==> src/rtl/puf_pkg.sv <==
// Shared types and constants for the PUF response path.
package puf_pkg;
  localparam logic [7:0] RESPONSE_ID = 8'hAB;
  localparam logic [7:0] REQUEST_ID  = 8'hA5;

  typedef enum logic [3:0] {
    PKT_IDLE, PKT_HDR, PKT_CNT_LO, PKT_CNT_HI, PKT_FETCH,
    PKT_WAIT_RD, PKT_PAYLOAD, PKT_CSUM, PKT_DONE
  } pkt_state_t;

  typedef enum logic [2:0] {
    SND_IDLE, SND_WAIT_FREE, SND_PULSE, SND_WAIT_HI, SND_WAIT_LO
  } snd_state_t;

  function automatic int bytes_per_word(input int bits, input int byte_bits = 8);
    return (bits + byte_bits - 1) / byte_bits;
  endfunction
endpackage

==> src/rtl/uart_byte_sender.sv <==
// One-byte UART handshake: waits for idle line, pulses tx_enable, tracks tx_busy rise then fall.
module uart_byte_sender
  import puf_pkg::*;
#(
  parameter int DATA_BITS = 8
) (
  input  logic                 clk,
  input  logic                 reset,
  input  logic                 send,
  input  logic [DATA_BITS-1:0] byte_in,
  output logic [DATA_BITS-1:0] tx_data,
  output logic                 tx_enable,
  input  logic                 tx_busy,
  output logic                 sent
);
  snd_state_t state, state_nxt;
  logic       load;

  always_ff @(posedge clk or negedge reset) begin
    if (!reset) begin
      state   <= SND_IDLE;
      tx_data <= '0;
    end else begin
      state <= state_nxt;
      if (load) tx_data <= byte_in;
    end
  end

  // tx_busy is only checked for its rise after the pulse cycle, so a
  // UART with one cycle of latency is never mistaken for "already done".
  always_comb begin
    state_nxt = state;
    load      = 1'b0;
    tx_enable = 1'b0;
    sent      = 1'b0;
    case (state)
      SND_IDLE: if (send) begin
        load      = 1'b1;
        state_nxt = tx_busy ? SND_WAIT_FREE : SND_PULSE;
      end
      SND_WAIT_FREE: if (!tx_busy) state_nxt = SND_PULSE;
      SND_PULSE: begin
        tx_enable = 1'b1;
        state_nxt = SND_WAIT_HI;
      end
      SND_WAIT_HI: if (tx_busy) state_nxt = SND_WAIT_LO;
      SND_WAIT_LO: if (!tx_busy) begin
        sent      = 1'b1;
        state_nxt = SND_IDLE;
      end
      default: state_nxt = SND_IDLE;
    endcase
  end
endmodule

==> src/rtl/response_packetizer.sv <==
// Drains NUM_WORDS FIFO words and frames them as ID, count LSB/MSB, payload LSB-first, checksum.
module response_packetizer #(
  parameter int         RESPONSE_BITS = 32,
  parameter int         DATA_BITS     = 8,
  parameter int         NUM_WORDS     = 1280,
  parameter logic [7:0] RESPONSE_ID   = puf_pkg::RESPONSE_ID,
  parameter int         STALL_TIMEOUT = 65535
) (
  input  logic                     clk,
  input  logic                     reset,
  input  logic                     start,
  output logic                     busy,
  output logic                     done,
  output logic                     error,
  input  logic [RESPONSE_BITS-1:0] fifo_dout,
  input  logic                     fifo_empty,
  output logic                     fifo_rd_en,
  output logic [DATA_BITS-1:0]     tx_data,
  output logic                     tx_enable,
  input  logic                     tx_busy
);
  import puf_pkg::*;

  localparam int          BPW    = bytes_per_word(RESPONSE_BITS, DATA_BITS);
  localparam int          SH_W   = BPW * DATA_BITS;
  localparam int          WC_W   = $clog2(NUM_WORDS + 1);
  localparam int          ST_W   = $clog2(STALL_TIMEOUT + 1);
  localparam int          BIDX_W = (BPW > 1) ? $clog2(BPW) : 1;
  localparam logic [15:0] NW16   = 16'(NUM_WORDS);

  pkt_state_t            state, state_nxt;
  logic [WC_W-1:0]       word_cnt;
  logic [BIDX_W-1:0]     byte_idx;
  logic [ST_W-1:0]       stall_cnt;
  logic [DATA_BITS-1:0]  csum;
  logic [SH_W-1:0]       shreg;
  logic                  issued;
  logic                  send, sent;
  logic [DATA_BITS-1:0]  send_byte;
  logic                  is_tx, sum_byte, accept, abort, stall_inc;
  logic                  latch_word, byte_adv, last_byte;

  assign last_byte = (byte_idx == BIDX_W'(BPW - 1));
  assign send      = is_tx && !issued;

  always_ff @(posedge clk or negedge reset) begin
    if (!reset) state <= PKT_IDLE;
    else        state <= state_nxt;
  end

  always_comb begin
    state_nxt  = state;
    busy       = 1'b1;
    done       = 1'b0;
    fifo_rd_en = 1'b0;
    send_byte  = '0;
    is_tx      = 1'b0;
    sum_byte   = 1'b0;
    accept     = 1'b0;
    abort      = 1'b0;
    stall_inc  = 1'b0;
    latch_word = 1'b0;
    byte_adv   = 1'b0;
    case (state)
      PKT_IDLE: begin
        busy = 1'b0;
        if (start) begin
          accept    = 1'b1;
          state_nxt = PKT_HDR;
        end
      end
      PKT_HDR: begin
        is_tx     = 1'b1;
        send_byte = DATA_BITS'(RESPONSE_ID);
        if (sent) state_nxt = PKT_CNT_LO;
      end
      PKT_CNT_LO: begin
        is_tx     = 1'b1;
        sum_byte  = 1'b1;
        send_byte = DATA_BITS'(NW16[7:0]);
        if (sent) state_nxt = PKT_CNT_HI;
      end
      PKT_CNT_HI: begin
        is_tx     = 1'b1;
        sum_byte  = 1'b1;
        send_byte = DATA_BITS'(NW16[15:8]);
        if (sent) state_nxt = PKT_FETCH;
      end
      PKT_FETCH: begin
        if (!fifo_empty) begin
          fifo_rd_en = 1'b1;
          state_nxt  = PKT_WAIT_RD;
        end else if (stall_cnt == ST_W'(STALL_TIMEOUT - 1)) begin
          abort     = 1'b1;
          state_nxt = PKT_IDLE;
        end else begin
          stall_inc = 1'b1;
        end
      end
      PKT_WAIT_RD: begin
        latch_word = 1'b1;
        state_nxt  = PKT_PAYLOAD;
      end
      PKT_PAYLOAD: begin
        is_tx     = 1'b1;
        sum_byte  = 1'b1;
        send_byte = shreg[DATA_BITS-1:0];
        if (sent) begin
          byte_adv = 1'b1;
          if (last_byte)
            state_nxt = (word_cnt == WC_W'(NUM_WORDS - 1)) ? PKT_CSUM : PKT_FETCH;
        end
      end
      PKT_CSUM: begin
        is_tx     = 1'b1;
        send_byte = csum;
        if (sent) state_nxt = PKT_DONE;
      end
      PKT_DONE: begin
        busy      = 1'b0;
        done      = 1'b1;
        state_nxt = PKT_IDLE;
      end
      default: begin
        busy      = 1'b0;
        state_nxt = PKT_IDLE;
      end
    endcase
  end

  always_ff @(posedge clk or negedge reset) begin
    if (!reset) begin
      error     <= 1'b0;
      word_cnt  <= '0;
      byte_idx  <= '0;
      stall_cnt <= '0;
      csum      <= '0;
      shreg     <= '0;
      issued    <= 1'b0;
    end else begin
      if (accept) begin
        error     <= 1'b0;
        word_cnt  <= '0;
        byte_idx  <= '0;
        stall_cnt <= '0;
        csum      <= '0;
      end
      if (abort) error <= 1'b1;
      if (sent)      issued <= 1'b0;
      else if (send) issued <= 1'b1;
      if (sent && sum_byte) csum <= csum + send_byte;
      if (fifo_rd_en)     stall_cnt <= '0;
      else if (stall_inc) stall_cnt <= stall_cnt + ST_W'(1);
      // Zero-extension pads the unused top bits of the last byte.
      if (latch_word) shreg <= SH_W'(fifo_dout);
      if (byte_adv) begin
        shreg    <= shreg >> DATA_BITS;
        byte_idx <= last_byte ? '0 : byte_idx + BIDX_W'(1);
        if (last_byte) word_cnt <= word_cnt + WC_W'(1);
      end
    end
  end

  uart_byte_sender #(.DATA_BITS(DATA_BITS)) u_sender (
    .clk       (clk),
    .reset     (reset),
    .send      (send),
    .byte_in   (send_byte),
    .tx_data   (tx_data),
    .tx_enable (tx_enable),
    .tx_busy   (tx_busy),
    .sent      (sent)
  );
endmodule
==> config.mk <==
export PLATFORM = asap7
export DESIGN_NAME = response_packetizer
export DESIGN_NICKNAME = d
export VERILOG_FILES = /design/src/rtl/puf_pkg.sv /design/src/rtl/uart_byte_sender.sv /design/src/rtl/response_packetizer.sv
export SDC_FILE = /design/constraint.sdc
export NUM_CORES = 1
export LEC_CHECK = 0
export BUFFER_PORTS_ARGS = -buffer_cell BUFx4_ASAP7_75t_R
export CAP_MARGIN = 20
export CORE_MARGIN = 0.75
export CORE_UTILIZATION = 65
export CORNER = TC
export CTS_CLUSTER_DIAMETER = 20
export CTS_CLUSTER_SIZE = 25
export DETAILED_ROUTE_END_ITERATION = 10
export GPL_ROUTABILITY_DRIVEN = 0
export GPL_TIMING_DRIVEN = 0
export PLACE_DENSITY_LB_ADDON = 0.3
export SLEW_MARGIN = 20
export SYNTH_ARGS = -nofsm -noshare
export SYNTH_HDL_FRONTEND = slang
export SYNTH_SLANG_ARGS = --single-unit
==> constraint.sdc <==
# times in ps, capacitances in fF
create_clock -name clk -period 1101 [get_ports clk]
set_input_delay 165.15 -clock clk [delete_from_list [all_inputs] [get_ports clk]]
set_output_delay 165.15 -clock clk [all_outputs]
set_load 0.5 [all_outputs]
-- Word level (Yosys, flattened, before mapping)
Cells that the tools add are included.
- flip-flop bits (word level): 86
- input port bits: 37
- output and inout bits: 13
- word-level logic and storage cells: 114
- $add $sub $neg: 4
- reduce and logical (&&, ||, !) cells: 16
- muxes and demuxes: 57
- eq/ne operators: 27
- operators with widths (kind ; count):
    $mux W32 ; 2
    $mux W16 ; 3
    $mux W4 ; 9
    $mux W11 ; 3
    $pmux W4 S8 ; 1
    $pmux W8 S4 ; 1
    $mux W1 ; 26
    $ne A2 B2 Y1 const B ; 11
    $add A16 B1 Y16 const B ; 1
    $eq A16 B16 Y1 const B ; 1
    $eq A4 B3 Y1 const B ; 4
    $mux W8 ; 2
    $pmux W3 S5 ; 1
    $mux W3 ; 4
    $add A11 B1 Y11 const B ; 1
    $eq A11 B11 Y1 const B ; 1
    $mux W2 ; 5
    $reduce_bool A2 Y1 ; 5
    $add A8 B8 Y8 ; 1
    $eq A4 B2 Y1 const B ; 2
    $reduce_and A8 Y1 ; 1
    $reduce_or A7 Y1 ; 1
    $eq A3 B2 Y1 const B ; 2
    $reduce_or A5 Y1 ; 1
    14 further kinds ; 15

-- Depth between registers and ports, before layout
Gate-level depths: netlist of run 1.
- word-level depth: 6
- gate-level depth with buffers: 12
- gate-level depth less buffers: 9

-- Hierarchy
From an unflattened synthesis of run 1, not the netlist that was laid out.
- cell total of the unflattened synthesis: 547
- area, all modules: 75.072 um^2
- modules (own cells, without submodules) (module ; cells each ; sequential area each (um^2) ; times used ; area an instance (um^2)):
    response_packetizer ; 493 ; 28.431 ; 1 ; 67.316
    uart_byte_sender ; 54 ; 4.170 ; 1 ; 7.757

-- Worst setup path before layout of run 1
Ideal clock, no wire load.
- kind: input to register
- start: input port tx_busy
- end: register word_cnt[6]
- stages on the path: 7
- required time: 1092.4 ps
- library setup time: 8.6 ps
- arrival: 420.7 ps
- path buffers: 0
- setup slack: 671.7 ps
- cells stage by stage: OR2x2 > OR4x1 > OR4x1 > OR4x1 > OR2x2 > OA211x2 > AO21x1
- cells in the longest elaborated chain, start to end: 5
- ends and longest elaborated chain (element ; line ; RTL):
    start: declaration ; response_packetizer.sv:20 ; input logic tx_busy
    $mux W1 ; uart_byte_sender.sv:47 ; SND_WAIT_LO: if (!tx_busy) begin
    $mux W1 ; uart_byte_sender.sv:36 ; case (state)
    $mux W1 ; response_packetizer.sv:108 ; if (sent) begin
    $mux W1 ; response_packetizer.sv:64 ; case (state)
    $mux W11 ; response_packetizer.sv:156 ; if (byte_adv) begin
    end signal: assignment ; response_packetizer.sv:159 ; if (last_byte) word_cnt <= word_cnt + WC_W'(1);
    end: declaration ; response_packetizer.sv:32 ; logic [WC_W-1:0] word_cnt;
Every way passes these cells.
A chain may end at the register's enable or synchronous reset.

-- Worst setup path after layout of run 1
- start: register state[2]
- end: output port fifo_rd_en
- cells in the longest elaborated chain, start to end: 2
- ends and longest elaborated chain (element ; line ; RTL):
    start: declaration ; response_packetizer.sv:31 ; pkt_state_t state, state_nxt;
    start signal: assignment ; response_packetizer.sv:48 ; else state <= state_nxt;
    $eq A4 B3 Y1 ; response_packetizer.sv:64 ;
    $mux W1 ; response_packetizer.sv:64 ;
    end: declaration ; response_packetizer.sv:17 ; output logic fifo_rd_en,
Every way passes these cells.

==> results of run 1 <==
==> worst reg2reg max path, stage delays in order (launching register included) <==
cell and delay, ps:
DFFASRHQNx1_ASAP7_75t_R 63, BUFx6f_ASAP7_75t_R 25, OR2x2_ASAP7_75t_R 23, BUFx3_ASAP7_75t_R 26
OR3x1_ASAP7_75t_R 32, BUFx2_ASAP7_75t_R 33, OA22x2_ASAP7_75t_R 34, NAND2x1_ASAP7_75t_R 20
FAx1_ASAP7_75t_R 36, AOI211x1_ASAP7_75t_R 28, OA211x2_ASAP7_75t_R 36, OR3x1_ASAP7_75t_R 18
AO32x1_ASAP7_75t_R 25
==> layout make-up <==
type	count	area, um^2	share of cell area
Buffer	29	2.216	0.02522
Tap cell	78	2.274	0.02589
Timing Repair Buffer	49	5.001	0.05692
Clock inverter	3	0.4957	0.005642
Tie cell	86	3.762	0.04281
Sequential cell	86	32.60	0.3711
Clock buffer	13	1.575	0.01792
Inverter	68	2.974	0.03385
Multi-Input combinational cell	354	36.96	0.4207
==> worst paths after layout <==
path                       slack [ps]                   to
max in group asynchronous         905              csum[2]
max                               640           fifo_rd_en
min in group asynchronous         125    u_sender.state[2]
min reg2reg                        57  u_sender.tx_data[7]
max reg2reg                       683              csum[6]
min                                57  u_sender.tx_data[7]
==> kinds of logic (layout without fill, tap and decap cells) <==
group | after synthesis | after routing | share of synthesized area
AO/OA/AOI/OAI | 147 | 147 | 0.2324
XOR/XNOR | 6 | 6 | 0.01287
adder cells (fa/ha/maj) | 1 | 1 | 0.002729
buffers and inverters | 97 | 162 | 0.06940
flip-flops | 86 | 86 | 0.4359
other | 1 | 86 | 0.0005848
AND/OR/NAND/NOR | 200 | 200 | 0.2462
==> through the flow <==
| step | hold slack, ps | util |
|---|---|---|
| after floorplan | 56.03 | - |
| after global placement | 57.49 | 0.7620 |
| after detailed placement | 58.23 | 0.7620 |
| after CTS | 57.12 | 0.7804 |
| after global routing | 58.57 | 0.7804 |
| final | 57.12 | 0.7804 |
==> cells in the final DEF, fill, tap and decap left out, types with 9 or more instances in the layout <==
cell / instances
TIEHIx1_ASAP7_75t_R: 86
NOR2x1_ASAP7_75t_R: 25
BUFx2_ASAP7_75t_R: 27
OR3x1_ASAP7_75t_R: 37
BUFx4_ASAP7_75t_R: 58
AO221x1_ASAP7_75t_R: 25
OA21x2_ASAP7_75t_R: 25
OA211x2_ASAP7_75t_R: 18
DFFASRHQNx1_ASAP7_75t_R: 86
OR4x1_ASAP7_75t_R: 9
OAI21x1_ASAP7_75t_R: 19
OR2x2_ASAP7_75t_R: 21
AND2x2_ASAP7_75t_R: 15
NAND2x1_ASAP7_75t_R: 33
AO21x1_ASAP7_75t_R: 32
INVx1_ASAP7_75t_R: 68
AND3x1_ASAP7_75t_R: 41
AOI21x1_ASAP7_75t_R: 11
==> power by group through the flow <==
stage          sequential (mW)  clock, mW  combinational [mW]
6_report                 0.155     0.0606               0.204
5_1_grt                  0.157     0.0635               0.212
4_1_cts                  0.155     0.0607               0.202
3_5_place_dp             0.158          0               0.201
3_3_place_gp             0.156          0               0.197
2_1_floorplan            0.152          0               0.170
==> synth_stat cells (all sizes together) (2+ instances only) <==
library cell | count | area [um^2]
XNOR2 | 6 | 0.9623
NOR3 | 6 | 0.9623
AND4 | 5 | 0.5103
AOI211 | 2 | 0.3499
AO211 | 2 | 0.4666
NOR2 | 25 | 2.187
BUF | 29 | 2.216
OA211 | 18 | 2.100
AO32 | 4 | 0.4666
AO22 | 2 | 0.2624
AND3 | 41 | 3.587
AND2 | 15 | 1.312
OA22 | 2 | 0.2916
OR5 | 5 | 0.5832
AND5 | 2 | 0.2333
AO21 | 32 | 2.799
NAND2 | 33 | 2.887
AO221 | 25 | 3.645
OR2 | 21 | 1.837
INV | 68 | 2.974
OR4 | 9 | 0.9185
OA21 | 25 | 2.552
AOI21 | 11 | 1.283
OAI21 | 19 | 2.216
OAI22 | 2 | 0.2916
OR3 | 37 | 3.237
DFFASRHQN | 86 | 32.60
==> registers in the layout, summed over array words and instances, names as in the netlist <==
register / count
word_cnt: 11
issued: 1
byte_idx: 2
u_sender.tx_data: 8
stall_cnt: 16
csum: 8
shreg: 32
error: 1
u_sender.state: 3
state: 4
==> metal layers <==
layer	vias up	share of wire	routed length, um
M2	3167	0.34	508
M5	2	0.030	44
M4	49	0.11	160
M1	2092	-	-
M6	0	0	0
M7	-	0	0
M3	417	0.52	777
==> out/results.txt, run 1 <==
The count of pins over their slew limit is 0. The first-pass GRT wire length was 2444 um. Setup repair after global routing left no endpoint under its margin.

The cell count after synthesis came out at 538. The M4 track demand over resource in global routing was 0.02915; the total via count after detailed routing was 5727. The first TritonRoute pass finished after 3 iterations.

After detailed routing, the number of remaining DRC violations is 0. The register area share after synthesis was 0.4359. For this run, the leading register cell type out of synthesis is DFFASRHQNx1_ASAP7_75t_R. For this design, the CTS-stage hold fixing added 0 buffers. The flip-flop and latch count after synthesis is 86. The run gives 9 as the number of buffers created by CTS. After global routing, the most crowded layer is M2. The worst hold path begins at u_sender.tx_data[7].

In this run the standard cell core region covers 112.6 um^2. The total negative setup slack is 0 ps, and the switching power total is 0.1660 mW. The routing usage on M3 was 0.2579. For this design the ratio of total power to cell area is 4780 nW/um^2. For the filler cell count in the final layout, the log shows 555. Path class of the lowest-slack min-delay path: reg2reg. Total overflow reported by the global router: 0. Detailed placement ended at an HPWL of 1086 um. The width of the die is 12.23 um. The antenna cell count is 0, and the count of antenna-violating nets left after detailed routing is 0.

The longest clock path from root to sink contains 2 buffers. In the post-route analysis, the smallest setup slack over all paths is 639.7 ps. In this run the post-CTS setup repair buffer count came out at 0. The flow ran to the end, and the final reports show no timing, DRC or antenna violations.

For the part of the power in the clock network, the log shows 0.144. The run gives 5269 as the via count of the first global-routing pass. For the worst-skew pair, the clock arrives at the later sink with an insertion delay of 67 ps. The logs give 39 for the floorplan row count and 61.81 nW for the leakage power.

Launch point of the worst reg-to-reg path: state[2]. STA puts the critical path data arrival time at 296 ps. The tools report the startpoint class of the critical path as a flop. A synthesized cell averages 0.1390 um^2. Input and output buffers added on the ports amount to 49. After clock tree synthesis, the clock-pin slew on the worst setup and hold paths is 27 ps. Internal power comes to 0.2539 mW. The critical path goes through BUFx6f > INVx1 > AND2x2 > AND4x1 > BUFx4. The logs give 50 for the number of placed I/O pins and 3 for the number of H-tree levels. The final period demand of the worst path was 461.3 ps; the number of gates given a new drive strength after cts was 0. The floorplan step set the die height to 12.23 um. The largest single stage delay on the critical path is 63 ps. The ratio of final minimum period to clock period works out to 0.4190. The fraction of final layout cells sized beyond drive strength 1 is 0.2689.

Dividing the detail-routed wire length by the instance count gives 1.945 um. The buffer and inverter count on the worst path was 3; the slew at the pin with the worst max-slew slack was 246.4 ps. The worst slew slack as a fraction of its limit is 0.2301, and the post-synthesis async set-or-reset flop share is 1.000. For the total power draw, the log shows 0.4200 mW. In the routed layout, each cell is associated on average with a via count of 7.477. Worst setup path category: reg2out. Synthesis instantiated 35 different standard cells from the library. The post-synthesis to final-layout area growth came out at 17.47%. Before CTS, the worst setup slack after placement is 633.0 ps. In the final design database the tool counted 721 nets. TritonCTS built the clock tree. The M2 layer usage reported by global route came out at 0.2898. The routed design has 1490 um of wire.

The logs give 0.1246 for the aggregate global-route resource usage and 149.5 um^2 for the area enclosed by the die boundary. Clock tree synthesis selected as its root buffer the cell BUFx4_ASAP7_75t_R. The critical path depth is 5, and the count of maximum capacitance violations is 0. In this run the worst path has a maximum fanout of 8.

Measured in cells, the most critical reg-to-reg path has a length of 12. The maximum ir drop on the vdd rail came out at 2287 uV. The net switching share of the total power was 0.3954; the cell count of the worst hold path was 1. The DRC violation total after the first TritonRoute iteration was 196. Among cell families on the critical path, the largest total delay comes from buffers and inverters. The tools report the count of final hold-check violations as 0. Across the routed clock network, the largest skew measured is 4.726 ps. Static timing analysis puts the maximum clock frequency at 2168 MHz. Entering global routing, the biggest net connects 87 pins. The tools report the data required time at the worst endpoint as 936 ps.

The run gives 0.370 as the register share of total power. Launch point of the critical path: state[2]. The effective utilization at floorplan was 0.6643.

The final setup violation count is 0. The warning count from the yosys run came out at 1. The critical path's slowest cell was DFFASRHQNx1_ASAP7_75t_R. After routing the design area is 87.86 um^2.

Including well taps, the total number of placed cells is 750. STA classifies the critical path endpoint as an output port. For this design, the sink count on the clock tree is 86. The run gives 74.80 um^2 as the cell area after technology mapping. The tools report the count of non-filler cells in the finished layout as 766. The logs give 85.79 um^2 for the total cell area at the placement stage and 0.486 for the logic gate share of total power.
Power figures use the tool's default switching activity.
==> inputs of run 2 (changes only) <==
Settings changed: ABC_AREA set to 1, CORE_UTILIZATION 65 to 60.
Clock period 1101 ps to 480 ps, I/O delays scaled along.
==> out/results.txt, run 2 <==
In the synthesized netlist, the number of instances is 547. Post-detailed-routing wire length: 1290 um. Path class of the lowest-slack min-delay path: in2reg. Cell at the root of the clock tree: BUFx4_ASAP7_75t_R. The most frequent cell after synthesis was INVx1_ASAP7_75t_R.

In this run the horizontal extent of the chip is 12.68 um. Traced cell by cell, the critical path runs through INVx3 > NOR2x1 > NAND2x2 > OAI21x1 > AO21x1 > FAx1 > INVx1 > NAND3x1 > NAND2x1 > XOR2x2 > OAI21x1. Summed over all layers, the global routing overflow is 0.

For this design the ratio of total power to cell area is 8592 nW/um^2. The startpoint class of the critical path is a flop. The critical path is of the reg2reg type.

The HPWL after detailed placement is 1003 um. Once placement completed, the tool counted placed cells totaling 763. The worst-case IR drop observed on VDD is 4321 uV. The post-synthesis async set-or-reset flop share was 1.000; the height of the die was 12.68 um. The highest fanout seen on the critical path works out to 8. Across all register-to-register paths, the minimum setup slack is 75 ps. Leading cell type in the layout, fill and taps excluded: INVx1_ASAP7_75t_R.

The leakage power is 61.86 nW, and the layout net count is 730. The share of the synthesized area in the top cell type came out at 0.4345. Setup repair after global routing left no endpoint under its margin.

Data on the critical path arrives at its endpoint at 452 ps. In this run the number of H-tree levels came out at 3. The repair_antennas step left the layout with diodes totalling 0. The fraction of final layout cells sized beyond drive strength 1 was 0.2037. The run gives 0 as the count of pins over their slew limit. The register with the most flip-flops in the layout has 32 of them. Once layout is complete, the cells apart from fillers number 779.

In this run, the number of DRC markers left after iteration 0 of detailed routing was 184. The total via count after detailed routing came out at 5177. The largest registers in the layout are shreg (32), stall_cnt (16), word_cnt (11). After detailed routing, the M3 layer carries 677 um of wire. Counting every sink on the clock net gives 86. The aggregate global-route resource usage was 0.1039.

Effective utilization at floorplan: 0.6093. The final period demand of the worst path was 405.3 ps. For the final setup violation count, the log shows 0.

The post-synthesis to final-layout area growth came out at 17.24%. The commonest cells after synthesis are 97 x INVx1_ASAP7_75t_R, 86 x DFFASRHQNx1_ASAP7_75t_R, 70 x NOR2x1_ASAP7_75t_R, 36 x OAI21x1_ASAP7_75t_R, 35 x AO21x1_ASAP7_75t_R. Remaining design rule violation count: 0. The first detailed-routing pass took 4 iterations.

The number of placed I/O pins was 50; the clock skew after layout was 3.989 ps. Most instantiated flip-flop cell in the synthesis netlist: DFFASRHQNx1_ASAP7_75t_R. The most flop-heavy register is shreg.

For the floorplan row count, the log shows 41. For the via count of the first global-routing pass, the log shows 5057. In the post-synthesis netlist, the biggest area contributors are DFFASRHQNx1_ASAP7_75t_R 43%, NOR2x1_ASAP7_75t_R 8.2%, INVx1_ASAP7_75t_R 5.7%. After detailed routing, the wire length on M2 is 456 um. For the count of final hold-check violations, the log shows 0. The clock insertion delay at the later pin of the skew report was 65 ps. The number of setup buffers added after CTS is 0.

For the pin with the worst max-slew slack, the measured transition is 213.9 ps. For this design, the CTS-stage hold fixing added 0 buffers. Of all cell types, the one taking the most synthesized area is DFFASRHQNx1_ASAP7_75t_R. For the number of gates given a new drive strength after cts, the log shows 0. The largest stage delay on the critical path was 99 ps. The clock transition at the register clock pins on the worst setup and hold paths after CTS is 26 ps. The ratio of final minimum period to clock period is 0.8443, and the worst hold slack across all endpoints is 32.03 ps.

The logs give 39 for the number of distinct standard cells referenced by the synthesized netlist and 9 for the number of buffers created by CTS. By instance count, the cell type seen most on the critical path is OAI21x1_ASAP7_75t_R. The tools report the area enclosed by the die boundary as 160.8 um^2.

The count of buffers added on input and output ports is 49. On the critical path the largest part of the delay comes from simple AND/OR/NAND/NOR gates. The logs give 0.3317 for the worst slew slack as a fraction of its limit and 120 um for the M4 routed wirelength.

The first global-routing pass estimated 2213 um of wire. For the worst setup path, the data required time is 527 ps. The flip-flop and latch count after synthesis is 86. The tools report the register area share after synthesis as 0.4345. The total area inside the core boundary comes to 123.1 um^2.

Entering global routing, the biggest net connects 87 pins. For this design, the slowest cell found on the critical path is DFFASRHQNx1_ASAP7_75t_R. The run gives 0 as the count of antenna-violating nets left after detailed routing. The run finished with clean final reports. The number of vias per cell came out at 6.646.

For this run, the top clock speed supported by timing is 2468 MHz. The synthesized area per cell came out at 0.1372 um^2. In the final timing run, aggregate negative setup slack is 0 ps.

No sink is reached through more buffers than the 2 on the longest clock path. The tool flagged a number of max-cap violations equal to 0. The warning count from the yosys run is 1, and the average wire per cell in the routed design is 1.656 um. TritonCTS built the clock tree. The synthesized netlist occupies a cell area of 75.03 um^2.

In the layout the commonest cells are 97 x INVx1_ASAP7_75t_R, 86 x DFFASRHQNx1_ASAP7_75t_R, 86 x TIEHIx1_ASAP7_75t_R. The worst setup path is captured at a flop. The buffer and inverter count on the worst path is 2.
## run 2: kinds of logic (layout without fill, tap and decap cells)
group                      Yosys count  count (layout)  share of synthesized area
AOI/OAI and AO/OA                  151             151                     0.2355
xor gates and xnor gates             7               7                    0.01496
adders and majority gates            1               1                   0.002721
buffers and inverters              126             191                    0.08861
DFF                                 86              86                     0.4345
other                                1              86                  0.0005830
and+or+nand+nor                    175             175                     0.2231
## run 2: layer usage
layer	vias to the layer above	global-route usage	part of all wire
M6	0	0	0
M4	41	0.02615	0.093
M7	-	0	0
M5	0	0.03482	0.028
M1	2003	-	-
M3	303	0.2196	0.52
M2	2830	0.2286	0.35
## run 2: worst paths after layout
kind                                     end  depth (start not counted)          start
min in group asynchronous       stall_cnt[2]                          1          reset
max in group asynchronous          shreg[22]                          1          reset
worst max register to register       csum[4]                         11       state[3]
worst max-delay path                 csum[4]                         11       state[3]
worst min register to register       csum[1]                          1        csum[1]
worst min-delay path               shreg[26]                          2  fifo_dout[26]
## run 2: cell type report
type                       instances  area (um^2)
buffer                            19        1.735
clock buffer                      12        1.502
clock inverter                     4       0.3208
fill                             634        35.18
inverter                         107        4.913
multi-input combinational        334        35.74
sequential                        86        32.60
tap                               82        2.391
tie                               86        3.762
timing repair buffer              49        5.001
## run 2: metrics by stage
step	setup WS [ps]	utilization	instance area [um^2]	power, mW
floorplan	112.3	-	78.75	0.5618
global placement	82.07	0.6995	86.14	0.6175
detailed placement	76.87	0.6995	86.14	0.6247
CTS	77.01	0.7143	87.96	0.7574
global route	60.55	0.7143	87.96	0.7857
finish	74.74	0.7143	87.96	0.7558
## run 2: power by group
| group | internal, mW | total [mW] | switching [mW] |
|---|---|---|---|
| Combinational | 0.149 | 0.344 | 0.194 |
| Clock | 0.0617 | 0.135 | 0.0735 |
| Sequential | 0.237 | 0.277 | 0.0401 |
| Total | 0.448 | 0.756 | 0.308 |
==> inputs of run 3 (changes only) <==
Settings changed: CORE_UTILIZATION 60 to 54.
Clock period 480 ps to 354 ps, I/O delays scaled along.
==> out/results.txt, run 3 (synthesis gave the netlist of run 2 again) <==
The run finished with clean final reports. The run gives 2192 um as the first-pass GRT wire length. In the layout the commonest cells are 97 x INVx1_ASAP7_75t_R, 86 x DFFASRHQNx1_ASAP7_75t_R, 86 x TIEHIx1_ASAP7_75t_R. The critical path depth is 12. The tree is rooted in a BUFx4_ASAP7_75t_R.

Counting along the longest clock path gives a buffer depth of 2. The pin count of the biggest net entering global routing came out at 87. The detailed router used layers up to and including M5. The total negative setup slack was 0 ps; the logic gate share of total power was 0.456. The tools report the remaining design rule violation count as 0. The detailed-routing iteration count for the pre-antenna-repair pass was 4. The routed layout has 5218 vias. The tools report the detailed placement HPWL as 995.1 um. The count of pins over their slew limit is 0.

The post-synthesis to final-layout area growth is 18.69%, and the leakage power is 63.98 nW. The largest registers in the layout are shreg (32), stall_cnt (16), word_cnt (11). The critical path starts at state[2]. The ratio of final minimum period to clock period was 0.9607.

The internal power of the cells totals 0.6223 mW. The antenna cell count is 0. Startpoint class of the critical path: a flop.

The run gives 66 ps as the clock insertion delay at the later pin of the skew report. For the number of placed I/O pins, the log shows 50. Clock tree synthesis found a total of 86 sinks. The tools report the maximum clock frequency as 2940 MHz. In this run the power spent charging and discharging nets is 0.4214 mW. Final period demand of the worst path: 340.1 ps. Effective utilization at floorplan: 0.5490. The register with the most flip-flops in the layout has 32 of them. The buffer and inverter count on the worst path is 3, and the clock transition at the register clock pins on the worst setup and hold paths after CTS is 27 ps. More flip-flops sit in one register than any other, and that register is shreg. STA puts the critical path data required time at 401 ps. The logs give 0.358 for the register share of total power and 0 for the hold buffer count at cts.

The via count of the first global-routing pass was 4916. The average wire per cell in the routed design works out to 1.671 um. The M4 routed wirelength was 107 um. Setup violations remaining at the end of the flow were counted as 0. For this run the aggregate overflow at the end of global routing stands at 0.

The tools report the count of antenna-violating nets left after detailed routing as 0. The final layout contains routed wiring with a total length of 1320 um. The worst setup path is of the reg2reg kind. The run gives 737 as the layout net count. The tightest min-delay check is of the in2reg type.

The die is 13.29 um tall. The endpoint identified for the worst register-to-register timing path is csum[4]. For this design, the slowest cell found on the critical path is DFFASRHQNx1_ASAP7_75t_R.

The DRC violation total after the first TritonRoute iteration is 153, and the filler cell count in the final layout is 741. The aggregate global-route resource usage is 0.09496, and the maximum ir drop on the vdd rail is 3865 uV. The floorplan step set the die width to 13.29 um. Gate family responsible for the most delay along the worst path: simple AND/OR/NAND/NOR gates.

Dividing the detail-routed via count by the number of cells gives 6.605. The worst slew slack as a fraction of its limit was 0.3129. The areal power density over the cells came out at 11720 nW/um^2.

On the final layout, the worst hold slack is 12.08 ps. Across the routed clock network, the largest skew measured is 4.567 ps. The data arrival time of the worst path was 387 ps; the largest stage delay on the critical path was 63 ps. STA classifies the critical path endpoint as a flop. For the area enclosed by the die boundary, the log shows 176.5 um^2. The launch point of the worst reg-to-reg path was state[2]. For the count of maximum capacitance violations, the log shows 0. In this run the number of H-tree levels came out at 3. The critical path goes through BUFx6f > NAND2x2 > INVx3 > NAND2x2 > OAI21x1 > AO21x2 > FAx1 > INVx1 > NAND3x1 > NAND2x1 > XOR2x2 > OAI21x1. The count of buffers inserted at the top-level ports works out to 49. The count of final hold-check violations was 0.

The logs give 9 for the number of buffers created by CTS and 0.186 for the part of the power in the clock network. Core outline area: 136.7 um^2. The net switching share of the total power came out at 0.4037. In the detailed route, the total length drawn on M3 is 678 um.

In this run the worst setup path terminates at csum[4]. TritonCTS built the clock tree. The fraction of final layout cells sized beyond drive strength 1 was 0.2145. The number of cells on the worst reg-to-reg path is 12.

The floorplan has 43 rows. The library cell used most frequently in the layout, excluding fill and tap cells, is INVx1_ASAP7_75t_R. The design draws 1.044 mW.

The slew at the pin with the worst max-slew slack works out to 219.9 ps. The worst reg-to-reg setup slack is 14 ps, and the highest fanout seen on the critical path is 7. In the final routing, the length of wire on M2 measures 496 um.

Setup repair after global routing left no endpoint under its margin.
==> run 3: worst min-delay path by stage <==
stage	start	endpoint	slack [ps]	cells after the start
6_report	fifo_dout[30]	shreg[30]	12	2
5_1_grt	fifo_dout[30]	shreg[30]	7	2
4_1_cts	fifo_dout[30]	shreg[30]	11	2
3_5_place_dp	word_cnt[2]	word_cnt[2]	58	1
3_3_place_gp	word_cnt[2]	word_cnt[2]	57	1
2_1_floorplan	reset	byte_idx[0]	32	0
==> run 3: worst reg2reg max path, stage delays in order (launching register included) <==
cell and delay [ps]:
DFFASRHQNx1_ASAP7_75t_R 63, BUFx6f_ASAP7_75t_R 29, NAND2x2_ASAP7_75t_R 19, INVx3_ASAP7_75t_R 15, NAND2x2_ASAP7_75t_R 21, OAI21x1_ASAP7_75t_R 21
AO21x2_ASAP7_75t_R 34, FAx1_ASAP7_75t_R 24, INVx1_ASAP7_75t_R 21, NAND3x1_ASAP7_75t_R 24, NAND2x1_ASAP7_75t_R 14, XOR2x2_ASAP7_75t_R 28
OAI21x1_ASAP7_75t_R 12
==> run 3: power by group through the flow <==
stage / Clock, mW / Combinational, mW / Sequential, mW
after global placement: 0 / 0.457 / 0.381
after CTS: 0.197 / 0.471 / 0.375
after floorplan: 0 / 0.385 / 0.377
final: 0.194 / 0.476 / 0.374
after detailed placement: 0 / 0.463 / 0.383
after global routing: 0.206 / 0.499 / 0.379
==> run 3: stage by stage <==
step	util	cell area, um^2	cells	setup slack, ps
2_1_floorplan	-	78.76	632	-6.344
3_3_place_gp	0.6312	86.27	767	-35.53
3_5_place_dp	0.6312	86.27	767	-38.24
4_1_cts	0.6491	88.72	787	1.667
5_1_grt	0.6516	89.05	790	1.860
6_report	0.6516	89.05	790	13.91
==> run 3: final cells by class <==
class / count / area (um^2) / share of cell area
clock inverter: 3 / 0.2770 / 0.003111
multi-input combinational: 334 / 35.81 / 0.4021
tap: 86 / 2.508 / 0.02816
buffer: 19 / 1.764 / 0.01981
tie: 86 / 3.762 / 0.04224
timing repair buffer: 56 / 5.730 / 0.06434
sequential: 86 / 32.60 / 0.3661
clock buffer: 13 / 1.677 / 0.01883
inverter: 107 / 4.928 / 0.05534
==> run 3: repair_timing <==
| item | in CTS | in global routing |
|---|---|---|
| endpoints found under the setup margin | 6 | 2 |
| setup buffers | 4 | 3 |
| gates resized for setup | 1 | 2 |
| pin swaps | 3 | 2 |
==> run 3: metal layers <==
metal / vias to the layer above / global-route usage
M1: 2018 / -
M6: 0 / 0
M2: 2889 / 0.2192
M7: - / 0
M3: 278 / 0.1947
M4: 33 / 0.02115
M5: 0 / 0.03114
